$ cat src/rtl/matrix_frame_buffer_if.sv
// +--------------------------------------------------------------------------+
// | matrix_frame_buffer_if : producer/scanner bus for the LED frame buffer   |
// | Rev 1.0                                                                  |
// +--------------------------------------------------------------------------+
`default_nettype none

interface matrix_frame_buffer_if #(
  parameter int COLUMNS = 5,
  parameter int ROWS    = 7,
  parameter int COL_W   = 3
);
  logic               write_valid;
  logic               write_ready;
  logic [COL_W-1:0]   write_column;
  logic [ROWS-1:0]    write_rows;
  logic               write_error;
  logic               commit;
  logic               commit_pending;
  logic [COLUMNS-1:0] scan_column;
  logic               scan_advance;
  logic [ROWS-1:0]    display_rows;
  logic               frame_swapped;

  modport master (
    output write_valid, write_column, write_rows, commit, scan_column, scan_advance,
    input  write_ready, write_error, commit_pending, display_rows, frame_swapped
  );

  modport slave (
    input  write_valid, write_column, write_rows, commit, scan_column, scan_advance,
    output write_ready, write_error, commit_pending, display_rows, frame_swapped
  );
endinterface

`default_nettype wire

$ cat src/rtl/matrix_frame_buffer.sv
// +--------------------------------------------------------------------------+
// | matrix_frame_buffer : double-buffered 5x7 image store, frame-synced swap |
// | Rev 1.0                                                                  |
// +--------------------------------------------------------------------------+
`default_nettype none

module matrix_frame_buffer #(
  parameter int COLUMNS = 5,
  parameter int ROWS    = 7,
  parameter int COL_W   = 3
) (
  input  wire logic             clock,
  input  wire logic             reset_n,
  matrix_frame_buffer_if.slave  bus
);

  localparam logic [COL_W-1:0] c_LAST_COL = COL_W'(COLUMNS - 1);

  typedef enum logic [1:0] {
    S_IDLE    = 2'd0,
    S_PENDING = 2'd1,
    S_COPY    = 2'd2
  } state_t;

  state_t             r_state;
  state_t             w_state_next;
  logic [ROWS-1:0]    r_bank [2][COLUMNS];
  logic               r_front_sel;
  logic [COL_W-1:0]   r_copy_idx;
  logic               r_write_error;
  logic [ROWS-1:0]    r_display;

  logic               w_write_ready;
  logic               w_swap;
  logic               w_write_fire;
  logic               w_col_ok;
  logic               w_back_sel;
  logic [ROWS-1:0]    w_read_rows;
  logic               w_hit;
  logic               w_multi;

  assign w_back_sel   = ~r_front_sel;
  assign w_write_fire = bus.write_valid && w_write_ready;
  assign w_col_ok     = (bus.write_column <= c_LAST_COL);

  always_ff @(posedge clock) begin
    if (!reset_n) begin
      r_state <= S_IDLE;
    end else begin
      r_state <= w_state_next;
    end
  end

  always_comb begin
    w_state_next  = r_state;
    w_write_ready = 1'b0;
    w_swap        = 1'b0;
    case (r_state)
      S_IDLE: begin
        w_write_ready = 1'b1;
        if (bus.commit) begin
          w_state_next = S_PENDING;
        end
      end
      S_PENDING: begin
        // Swap only as the scanner wraps from the last column back to column 0.
        if (bus.scan_advance && bus.scan_column[COLUMNS-1]) begin
          w_swap       = 1'b1;
          w_state_next = S_COPY;
        end
      end
      S_COPY: begin
        if (r_copy_idx == c_LAST_COL) begin
          w_state_next = S_IDLE;
        end
      end
      default: w_state_next = S_IDLE;
    endcase
  end

  // Only an exactly one-hot scan selects a column; anything else blanks.
  always_comb begin
    w_read_rows = '0;
    w_hit       = 1'b0;
    w_multi     = 1'b0;
    for (int c = 0; c < COLUMNS; c++) begin
      if (bus.scan_column[c]) begin
        w_multi     = w_multi | w_hit;
        w_hit       = 1'b1;
        w_read_rows = r_bank[r_front_sel][c];
      end
    end
    if (w_multi) begin
      w_read_rows = '0;
    end
  end

  always_ff @(posedge clock) begin
    if (!reset_n) begin
      for (int c = 0; c < COLUMNS; c++) begin
        r_bank[0][c] <= '0;
        r_bank[1][c] <= '0;
      end
      r_front_sel   <= 1'b0;
      r_copy_idx    <= '0;
      r_write_error <= 1'b0;
      r_display     <= '0;
    end else begin
      r_write_error <= w_write_fire && !w_col_ok;
      r_display     <= w_read_rows;
      if (w_write_fire && w_col_ok) begin
        r_bank[w_back_sel][bus.write_column] <= bus.write_rows;
      end
      if (w_swap) begin
        r_front_sel <= ~r_front_sel;
        r_copy_idx  <= '0;
      end
      // Refresh the back bank from the new front so edits can be incremental.
      if (r_state == S_COPY) begin
        r_bank[w_back_sel][r_copy_idx] <= r_bank[r_front_sel][r_copy_idx];
        r_copy_idx                     <= r_copy_idx + 1'b1;
      end
    end
  end

  assign bus.write_ready    = w_write_ready;
  assign bus.write_error    = r_write_error;
  assign bus.commit_pending = (r_state != S_IDLE);
  assign bus.display_rows   = r_display;
  assign bus.frame_swapped  = w_swap;

endmodule

`default_nettype wire

$ cat src/flat_wrapper.sv
// flat-port wrapper written by rule: the top's interface ports become plain ports
module matrix_frame_buffer_flat 
#(
  parameter int COLUMNS = 5,
  parameter int ROWS    = 7,
  parameter int COL_W   = 3
)
  (clock, reset_n, bus_write_valid, bus_write_column, bus_write_rows, bus_commit, bus_scan_column, bus_scan_advance, bus_write_ready, bus_write_error, bus_commit_pending, bus_display_rows, bus_frame_swapped);
  matrix_frame_buffer_if #(.COLUMNS(COLUMNS), .ROWS(ROWS), .COL_W(COL_W)) bus_i ();
  input  wire logic clock;
  input  wire logic reset_n;
  input wire logic [$bits(bus_i.write_valid)-1:0] bus_write_valid;
  input wire logic [$bits(bus_i.write_column)-1:0] bus_write_column;
  input wire logic [$bits(bus_i.write_rows)-1:0] bus_write_rows;
  input wire logic [$bits(bus_i.commit)-1:0] bus_commit;
  input wire logic [$bits(bus_i.scan_column)-1:0] bus_scan_column;
  input wire logic [$bits(bus_i.scan_advance)-1:0] bus_scan_advance;
  output wire logic [$bits(bus_i.write_ready)-1:0] bus_write_ready;
  output wire logic [$bits(bus_i.write_error)-1:0] bus_write_error;
  output wire logic [$bits(bus_i.commit_pending)-1:0] bus_commit_pending;
  output wire logic [$bits(bus_i.display_rows)-1:0] bus_display_rows;
  output wire logic [$bits(bus_i.frame_swapped)-1:0] bus_frame_swapped;
  assign bus_i.write_valid = bus_write_valid;
  assign bus_i.write_column = bus_write_column;
  assign bus_i.write_rows = bus_write_rows;
  assign bus_i.commit = bus_commit;
  assign bus_i.scan_column = bus_scan_column;
  assign bus_i.scan_advance = bus_scan_advance;
  assign bus_write_ready = bus_i.write_ready;
  assign bus_write_error = bus_i.write_error;
  assign bus_commit_pending = bus_i.commit_pending;
  assign bus_display_rows = bus_i.display_rows;
  assign bus_frame_swapped = bus_i.frame_swapped;
  matrix_frame_buffer #(.COLUMNS(COLUMNS), .ROWS(ROWS), .COL_W(COL_W)) u_core (.clock(clock), .reset_n(reset_n), .bus(bus_i));
endmodule
$ cat config.mk
export PLATFORM = ihp-sg13g2
export DESIGN_NAME = matrix_frame_buffer_flat
export DESIGN_NICKNAME = d
export VERILOG_FILES = /design/src/rtl/matrix_frame_buffer_if.sv /design/src/rtl/matrix_frame_buffer.sv /design/src/flat_wrapper.sv
export SDC_FILE = /design/constraint.sdc
export NUM_CORES = 1
export LEC_CHECK = 0
export BUFFER_PORTS_ARGS = -buffer_cell sg13g2_buf_4
export CORE_AREA = 20 20 146 149
export CTS_CLUSTER_SIZE = 8
export DETAILED_ROUTE_END_ITERATION = 8
export DIE_AREA = 0 0 166 169
export PLACE_DENSITY_LB_ADDON = 0.3
export SLEW_MARGIN = 20
export SYNTH_ARGS = -nofsm -noshare
export SYNTH_HDL_FRONTEND = slang
export SYNTH_SLANG_ARGS = --single-unit
$ cat constraint.sdc
create_clock -name clock -period 1.6 [get_ports clock]
set_input_delay 0 -clock clock [delete_from_list [all_inputs] [get_ports clock]]
set_output_delay 0 -clock clock [all_outputs]
set_load 0.05 [all_outputs]
==> results of run 1 <==
## worst max-delay path: cells and delay by family, from the launching register on
kind | cells | cell delay [ns]
DFF | 1 | 0.24
buffers and inverters | 1 | 0.24
and+or+nand+nor | 2 | 0.53
muxes | 2 | 0.33
## metal layers
metal | vias to the layer above | global-route usage, % | routed length [um]
Metal1 | 1969 | - | -
Metal2 | 1786 | 22.0 | 8740
Metal3 | 141 | 12.3 | 7280
Metal4 | 2 | 0.669 | 949
Metal5 | - | 0 | 4
## where the power goes
group / total [W] / switching [W] / internal, W
clock: 0.00135 / 0.000570 / 0.000775
sequential: 0.00293 / 0.0000151 / 0.00291
combinational: 0.000316 / 0.000175 / 0.000141
total: 0.00459 / 0.000760 / 0.00383
## path summary, 6_finish.rpt
path,from,to,slack [ns],depth (start not counted)
worst min register to register,u_core.r_bank[0][8]$_SDFFCE_PN0P_,u_core.r_bank[0][8]$_SDFFCE_PN0P_,0.32,2
worst max-delay path,u_core.r_copy_idx[2]$_SDFFE_PN0P_,u_core.r_bank[1][20]$_SDFFCE_PN0P_,0.14,5
worst min-delay path,bus_write_rows[3],u_core.r_bank[1][3]$_SDFFCE_PN0P_,0.02,3
worst max register to register,u_core.r_copy_idx[2]$_SDFFE_PN0P_,u_core.r_bank[1][20]$_SDFFCE_PN0P_,0.14,5
## through the flow
stage               util, %  hold WS, ns  instance area, um2
global route           68.7       0.0107               10800
detailed placement     64.7        0.177               10100
CTS                    68.4      0.00643               10700
global placement       64.7        0.171               10100
floorplan                 -       0.0844               10000
finish                 68.7       0.0223               10800
## cells by family (layout without fill, tap and decap cells)
family	count (synthesis)	count (layout)
other cells	1	85
mux	134	134
buf+inv	51	113
simple gates	167	167
flops	85	85
xor+xnor	1	1
compound gates	47	47
## registers in the layout, summed over array words and instances, names as in the netlist, named ones only
signal	flops
u_core.bus.display_rows	7
u_core.bus.write_error	1
u_core.r_bank	70
u_core.r_copy_idx	3
u_core.r_front_sel	1
u_core.r_state	2
## cell usage in the layout (no fill, tap or decap), types with 2 or more instances in the layout
cell,Yosys,layout
sg13g2_mux2_1,132,132
sg13g2_dfrbpq_1,85,85
sg13g2_tiehi,1,85
sg13g2_and2_1,74,74
sg13g2_buf_4,16,31
sg13g2_buf_1,14,30
sg13g2_o21ai_1,24,24
sg13g2_inv_1,9,20
sg13g2_buf_8,5,16
sg13g2_nor4_1,13,13
sg13g2_nor2_1,11,11
sg13g2_dlygate4sd3_1,0,11
sg13g2_nand2b_1,10,10
sg13g2_and3_1,10,10
sg13g2_nor2b_1,9,9
sg13g2_a21oi_1,9,9
sg13g2_nand2_1,9,9
sg13g2_a221oi_1,7,7
sg13g2_buf_2,6,5
sg13g2_or2_1,4,4
sg13g2_nor3_1,4,4
sg13g2_a22oi_1,4,4
sg13g2_nor4_2,3,3
sg13g2_and3_2,3,3
sg13g2_or3_1,3,3
sg13g2_mux4_1,2,2
sg13g2_nand2b_2,2,2
sg13g2_nand2_2,2,2
sg13g2_nand4_1,2,2
sg13g2_nand3b_1,2,2
sg13g2_a21o_1,2,2
sg13g2_nand3_1,2,2
## layout make-up
class / instances / area, um2 / share of cell area, %
Tie cell: 85 / 617 / 5.73
Inverter: 9 / 49.0 / 0.455
Clock inverter: 11 / 59.9 / 0.556
Clock buffer: 17 / 392 / 3.64
Multi-Input combinational cell: 349 / 4610 / 42.8
Timing Repair Buffer: 76 / 878 / 8.15
Sequential cell: 85 / 4160 / 38.6
## what timing repair did
action / in CTS / in global routing
setup buffers: 0 / 0
hold buffers: 8 / 3
endpoints found under the hold margin: 12 / 3
==> parameters.txt, run 1 <==
Parameter                              Value

STA
  Unrepaired setup endpoints after global routing ... no
  FMAX ... 687 MHz
  Setup WS post-layout ... 0.145 ns
  Post-route minimum period ... 1.46 ns
  Slew margin rel. ... 82.8%
  Final hold violation count ... 0
  Pins Over Slew Limit ... 0
  Clock tree skew after final layout ... 0.00489 ns
  Portion of the clock cycle consumed by the worst path in the final layout ... 91.0%
  Accumulated negative setup slack ... 0 ns
  Max-fanout violation count ... 1
  Final Setup Violations ... 0
  Slew at the pin closest to its max-slew limit ... 0.431 ns

Synthesis
  Mean post-synth cell area ... 19.3 um2
  Proportion of synthesized area in mux cells ... 26.3%
  Share of the synthesized area in the top cell type ... 44.4%
  Mapped Area ... 0.00939 mm2
  Top cell type by total area after synthesis ... sg13g2_dfrbpq_1
  Synthesized flop and latch total ... 85
  Sequential share of the synthesized area ... 44.4%
  Complex-gate fraction of the synthesized area ... 5.16%
  Main synth FF type ... sg13g2_dfrbpq_1
  Most frequent cell after synthesis ... sg13g2_mux2_1
  Top post-synthesis cells by count ... sg13g2_mux2_1, sg13g2_dfrbpq_1, sg13g2_and2_1, sg13g2_o21ai_1, sg13g2_buf_4
  Simple-gate area share of the yosys netlist ... 17.5%
  Cells after Synth ... 486
  Synth cell types ... 38
  Synthesized-area fraction occupied by xor and xnor cells ... 0.155%
  Count of warnings emitted by yosys ... 1
  Main combinational cell family by area after synthesis ... multiplexers
  Synth top area cells ... sg13g2_dfrbpq_1, sg13g2_mux2_1, sg13g2_and2_1, sg13g2_buf_4, sg13g2_o21ai_1

Worst hold path
  Classification of the worst-slack hold path ... input pin to flip-flop

Run status
  Outcome ... finished with violations
  Failing checks ... fanout limit

Critical path
  Capturing element type of the critical path ... flip-flop
  Crit path required time ... 1.82 ns
  Category of the worst setup path launch point ... flip-flop
  Type of the worst setup path ... flip-flop to flip-flop
  Highest fanout seen on the critical path ... 8
  Slowest library cell on the worst path ... sg13g2_nor4_2
  Worst Path Arrival ... 1.68 ns
  Most Frequent Cell on Critical Path ... sg13g2_mux2_1
  Highest cell delay on the worst timing path ... 0.32 ns
  Ordered cell list for the critical path ... nand2b_2 -> nor4_2 -> buf_1 -> mux2_1 -> mux2_1

Clock tree
  Clock Tree Buf Depth ... 2
  Clock sinks ... 85
  Clock H-tree levels ... 4
  Clock tree from TritonCTS ... done
  Post-cts sizing count ... 0
  Clock root buffer ... sg13g2_buf_4
  Clock slew seen by the registers of the worst setup and hold paths ... 0.04 ns
  Worst-skew pair later-pin latency ... 0.34 ns
  Clock buffer count from CTS ... 17

Power and ir drop
  Power consumption ... 0.00459 W
  Worst vdd ir ... 6590 uV
  Power density normalized to cell area ... 426 mW/mm2
  Leakage power ... 375 nW

Floorplan
  I/O Pins ... 31
  Starting Density ... 59.8%
  Tap cell count ... 0
  Height of the chip ... 169 um
  Core Box Area ... 0.0157 mm2
  Overall die area ... 0.0281 mm2
  Die width ... 166 um
  Placement Rows ... 33

Route
  Detailed Route Iter0 Violations ... 262
  Vias ... 3,898
  Routed wire length ... 17.0 mm
  DR pass1 iterations ... 4
  Count of nets left with antenna violations after detail routing ... 0
  Routed wire per std cell ... 26.9 um
  Drc violations ... 0
  Vias per std cell ... 6.17

Finish
  Filler-free cell count of the finished design ... 632
  Share of post-route cells with drive strength above 1 ... 10.3%
  Fillers ... 726
  Area added between synthesis and finish ... 14.8%
  ANT cells ... 0
  Post-layout nets ... 643

Placement
  Inst Count DP ... 593
  Routability congestion estimate from global placement ... 0.496
  HPWL reported at the end of detailed placement ... 13.2 mm
  Count of buffers from port buffering ... 30
  Worst-case setup slack after placement ... 0.190 ns

Global route
  Initial antenna violation count ... 0
  Gr usage total ... 8.40%
  Wire length of the first global-routing pass ... 26.9 mm
  Total congestion overflow after global routing ... 0
  Number of global-route vias before repair ... 3,932
  Pin count of the biggest net entering global routing ... 17

Run
  # Max-Cap Violations ... 0
(Power assumes the default switching activity.)
==> inputs of run 2 (changes only) <==
Settings changed: ABC_AREA set to 1.
==> run 2 against run 1 <==
  * Via count up 46%
  * Highest routed layer unchanged
  * Largest cell class unchanged
  * Clock skew about the same
  * Synthesized cell count up 51%
  * Count of clock-buffer cells in the layout unchanged
  * Sequential share of layout area down 1.8 points
  * Sequential power about the same
  * Largest power group unchanged
  * Die area unchanged
  * Core utilization up 3.3 points
  * Non-clock buffer count up 12
  * The run still ends with fanout limit unresolved
  * Design area up 4.8%
  * Register-to-register slack worse by 0.02 ns
==> parameters.txt, run 2 <==
Parameter                              Value

Finish
  Post-layout nets ... 917 (was 643)
  Commonest non-fill, non-tap cells in the layout ... sg13g2_nand2_1, sg13g2_nand3_1, sg13g2_dfrbpq_1, sg13g2_tiehi, sg13g2_buf_1 (was sg13g2_mux2_1, sg13g2_dfrbpq_1, sg13g2_tiehi)
  Largest register by flop count ... u_core.r_bank (unchanged)
  Number of flip-flops in the largest register ... 70 (unchanged)
  Area added between synthesis and finish ... 18.6% (was 14.8%)
  Share of post-route cells with drive strength above 1 ... 9.49% (was 10.3%)
  Sequential Area ... 0.00416 mm2 (unchanged)
  ANT cells ... 0 (unchanged)
  Final Cell Area ... 0.0113 mm2 (was 0.0108 mm2)
  Fillers ... 775 (was 726)
  Core utilization of the finished layout ... 72.0% (was 68.7%)
  Combined area of the multi-input logic cells ... 0.00486 mm2 (was 0.00461 mm2)
  Most common cell after layout, fill and taps aside ... sg13g2_nand2_1 (was sg13g2_mux2_1)

Global route
  Wire length of the first global-routing pass ... 35.6 mm (was 26.9 mm)
  Routing usage on Metal4 ... 0.408% (was 0.669%)
  Pin count of the biggest net entering global routing ... 17 (unchanged)
  Metal2 usage in global routing ... 29.0% (was 22.0%)
  Total congestion overflow after global routing ... 0 (unchanged)
  Gr usage total ... 11.2% (was 8.40%)
  Most Used Layer, Global Route ... Metal2 (unchanged)
  Initial antenna violation count ... 0 (unchanged)
  Metal3 GRT Util ... 16.9% (was 12.3%)
  Number of global-route vias before repair ... 5,296 (was 3,932)

STA
  Post-route minimum period ... 1.48 ns (was 1.46 ns)
  Clock tree skew after final layout ... 0.00477 ns (was 0.00489 ns)
  Final hold violation count ... 0 (unchanged)
  Accumulated negative setup slack ... 0 ns (unchanged)
  Slew margin rel. ... 84.2% (was 82.8%)
  Max-fanout violation count ... 1 (unchanged)
  Portion of the clock cycle consumed by the worst path in the final layout ... 92.5% (was 91.0%)
  Unrepaired setup endpoints after global routing ... no (unchanged)
  Slew at the pin closest to its max-slew limit ... 0.397 ns (was 0.431 ns)
  Pins Over Slew Limit ... 0 (unchanged)
  FMAX ... 676 MHz (was 687 MHz)
  Final Setup Violations ... 0 (unchanged)

Floorplan
  I/O Pins ... 31 (unchanged)
  Placement Rows ... 33 (unchanged)
  Overall die area ... 0.0281 mm2 (unchanged)
  Tap cell count ... 0 (unchanged)
  Height of the chip ... 169 um (unchanged)
  Starting Density ... 60.7% (was 59.8%)
  Core Box Area ... 0.0157 mm2 (unchanged)
  Die width ... 166 um (unchanged)

Clock tree
  Clock root buffer ... sg13g2_buf_4 (unchanged)
  Worst-skew pair later-pin latency ... 0.34 ns (about the same)
  Clock slew seen by the registers of the worst setup and hold paths ... 0.04 ns (about the same)
  Clock H-tree levels ... 4 (unchanged)
  Clock tree from TritonCTS ... done (unchanged)
  Clock Tree Buf Depth ... 2 (unchanged)
  Clock buffer count from CTS ... 17 (unchanged)
  Clock sinks ... 85 (unchanged)

Power and ir drop
  Share of power burned in combinational logic ... 7.1% (was 6.9%)
  Cell-internal power ... 0.00380 W (was 0.00383 W)
  Share of power burned in the clock network ... 29.7% (was 29.3%)
  Worst vdd ir ... 17,600 uV (was 6590 uV)
  Power consumption ... 0.00465 W (was 0.00459 W)
  Part of the power in registers ... 63.1% (was 63.8%)
  Power density normalized to cell area ... 412 mW/mm2 (was 426 mW/mm2)
  Net switching fraction of the power ... 18.2% (was 16.6%)
  Net Sw Power ... 0.000847 W (was 0.000760 W)
  Leakage power ... 327 nW (was 375 nW)

Placement
  Routability congestion estimate from global placement ... 0.554 (was 0.496)
  HPWL reported at the end of detailed placement ... 17.8 mm (was 13.2 mm)
  Count of buffers from port buffering ... 30 (unchanged)
  Total placed instance area ... 0.0107 mm2 (was 0.0101 mm2)

Synthesis
  Main synth FF type ... sg13g2_dfrbpq_1 (unchanged)
  Top cell type by total area after synthesis ... sg13g2_dfrbpq_1 (unchanged)
  Synthesized flop and latch total ... 85 (unchanged)
  Synth top area cells ... sg13g2_dfrbpq_1, sg13g2_nand3_1, sg13g2_nand2_1, sg13g2_nor2_1, sg13g2_a21oi_1 (was sg13g2_dfrbpq_1, sg13g2_mux2_1, sg13g2_and2_1, sg13g2_buf_4, sg13g2_o21ai_1)
  Top post-synthesis cells by count ... sg13g2_nand2_1, sg13g2_nand3_1, sg13g2_dfrbpq_1, sg13g2_nor2_1, sg13g2_inv_1 (was sg13g2_mux2_1, sg13g2_dfrbpq_1, sg13g2_and2_1, sg13g2_o21ai_1, sg13g2_buf_4)
  Sequential share of the synthesized area ... 43.7% (was 44.4%)
  Cells after Synth ... 735 (was 486)
  Synth cell types ... 26 (was 38)
  Most frequent cell after synthesis ... sg13g2_nand2_1 (was sg13g2_mux2_1)
  Mapped Area ... 0.00953 mm2 (was 0.00939 mm2)
  Share of the synthesized area in the top cell type ... 43.7% (was 44.4%)
  Count of warnings emitted by yosys ... 1 (unchanged)
  Mean post-synth cell area ... 13.0 um2 (was 19.3 um2)

Critical path
  Category of the worst setup path launch point ... flip-flop (unchanged)
  Capturing element type of the critical path ... flip-flop (unchanged)
  Crit path required time ... 1.83 ns (was 1.82 ns)
  Highest fanout seen on the critical path ... 8 (unchanged)
  Type of the worst setup path ... flip-flop to flip-flop (unchanged)
  Worst Path Arrival ... 1.71 ns (was 1.68 ns)

Route
  Detailed Route Iter0 Violations ... 618 (was 262)
  Vias per std cell ... 6.28 (was 6.17)
  Routed wire length ... 23.1 mm (was 17.0 mm)
  Vias ... 5,689 (was 3,898)
  Count of nets left with antenna violations after detail routing ... 0 (unchanged)
  Drc violations ... 0 (unchanged)
  DR pass1 iterations ... 5 (was 4)
  Routed wire per std cell ... 25.5 um (was 26.9 um)

Run status
  Failing checks ... fanout limit (unchanged)
  Outcome ... finished with violations (unchanged)

Worst hold path
  Classification of the worst-slack hold path ... input pin to flip-flop (unchanged)

Run
  # Max-Cap Violations ... 0 (unchanged)
==> run 2: changes by cell type after synthesis, sizes merged, moves of 7 or more <==
| cell | delta |
|---|---|
| a221oi | -7 |
| nand2b | +7 |
| nor2 | +40 |
| nand3 | +189 |
| nor4 | -15 |
| mux2 | -132 |
| nand2 | +234 |
| and3 | -13 |
| a21oi | +15 |
| buf | -13 |
| o21ai | -11 |
| and2 | -73 |
| inv | +32 |
==> run 2: timing repair <==
item                                    in CTS  in global routing
endpoints found under the setup margin       0                 29
hold buffers                                 9                  0
resized for setup                            0                  2
hold endpoints to repair                    10                  0
setup buffers                                0                  3
==> run 2: critical path, cell delays in order, from the launching register on <==
cell	delay, ns
sg13g2_dfrbpq_1	0.20
sg13g2_buf_2	0.13
sg13g2_buf_1	0.18
sg13g2_o21ai_1	0.14
sg13g2_nand2_1	0.06
sg13g2_nor2b_1	0.28
sg13g2_nand3_1	0.23
sg13g2_nand3_1	0.08
sg13g2_nand2_1	0.06
==> run 2: metal layers <==
layer   wire, um  up-vias  share of wire [%]
Metal1         -     2748                  -
Metal2     10700     2528                 46
Metal3     10000      397                 43
Metal4      2350       16                 10
Metal5       104        -               0.45
==> run 2: kinds of logic (layout without fill, tap and decap cells) <==
| logic type | after synthesis | in the layout | share of synthesized area, % |
|---|---|---|---|
| compound gates | 47 | 47 | 4.74 |
| flops | 85 | 85 | 43.7 |
| simple gates | 532 | 532 | 46.2 |
| buf+inv | 70 | 157 | 5.28 |
| other cells | 1 | 85 | 0.0762 |
==> run 2: worst paths after layout <==
kind	start	endpoint	slack (ns)	cells after the start
worst max-delay path	flip-flop	u_core.r_bank[0][33]$_SDFFCE_PN0P_	0.12	8
worst min-delay path	bus_scan_advance	flip-flop	0.02	4
worst max register to register	flip-flop	u_core.r_bank[0][33]$_SDFFCE_PN0P_	0.12	8
worst min register to register	u_core.r_bank[0][14]$_SDFFCE_PN0P_	u_core.r_bank[0][14]$_SDFFCE_PN0P_	0.30	2
==> run 2: area by class of cell <==
class                           count  area share [%]
Inverter                           41            2.18
Clock buffer                       17            3.47
Multi-Input combinational cell    579            43.0
Timing Repair Buffer               88            8.50
Clock inverter                     11           0.530
Sequential cell                    85            36.9
Tie cell                           85            5.46
==> run 2: through the flow <==
stage          hold slack [ns]  instances  worst slack [ns]
2_1_floorplan           0.0859        819             0.190
3_3_place_gp             0.170        866            0.0722
3_5_place_dp             0.182        866            0.0670
4_1_cts                0.00301        903            0.0471
5_1_grt                 0.0150        906           0.00846
6_report                0.0162        906             0.120
==> run 2: power by group through the flow <==
stage | Sequential [W] | Combinational (W) | Clock, W
CTS | 0.00293 | 0.000320 | 0.00139
floorplan | 0.00297 | 0.000189 | 0
detailed placement | 0.00297 | 0.000303 | 0
global placement | 0.00296 | 0.000297 | 0
finish | 0.00293 | 0.000332 | 0.00138
global route | 0.00293 | 0.000361 | 0.00147
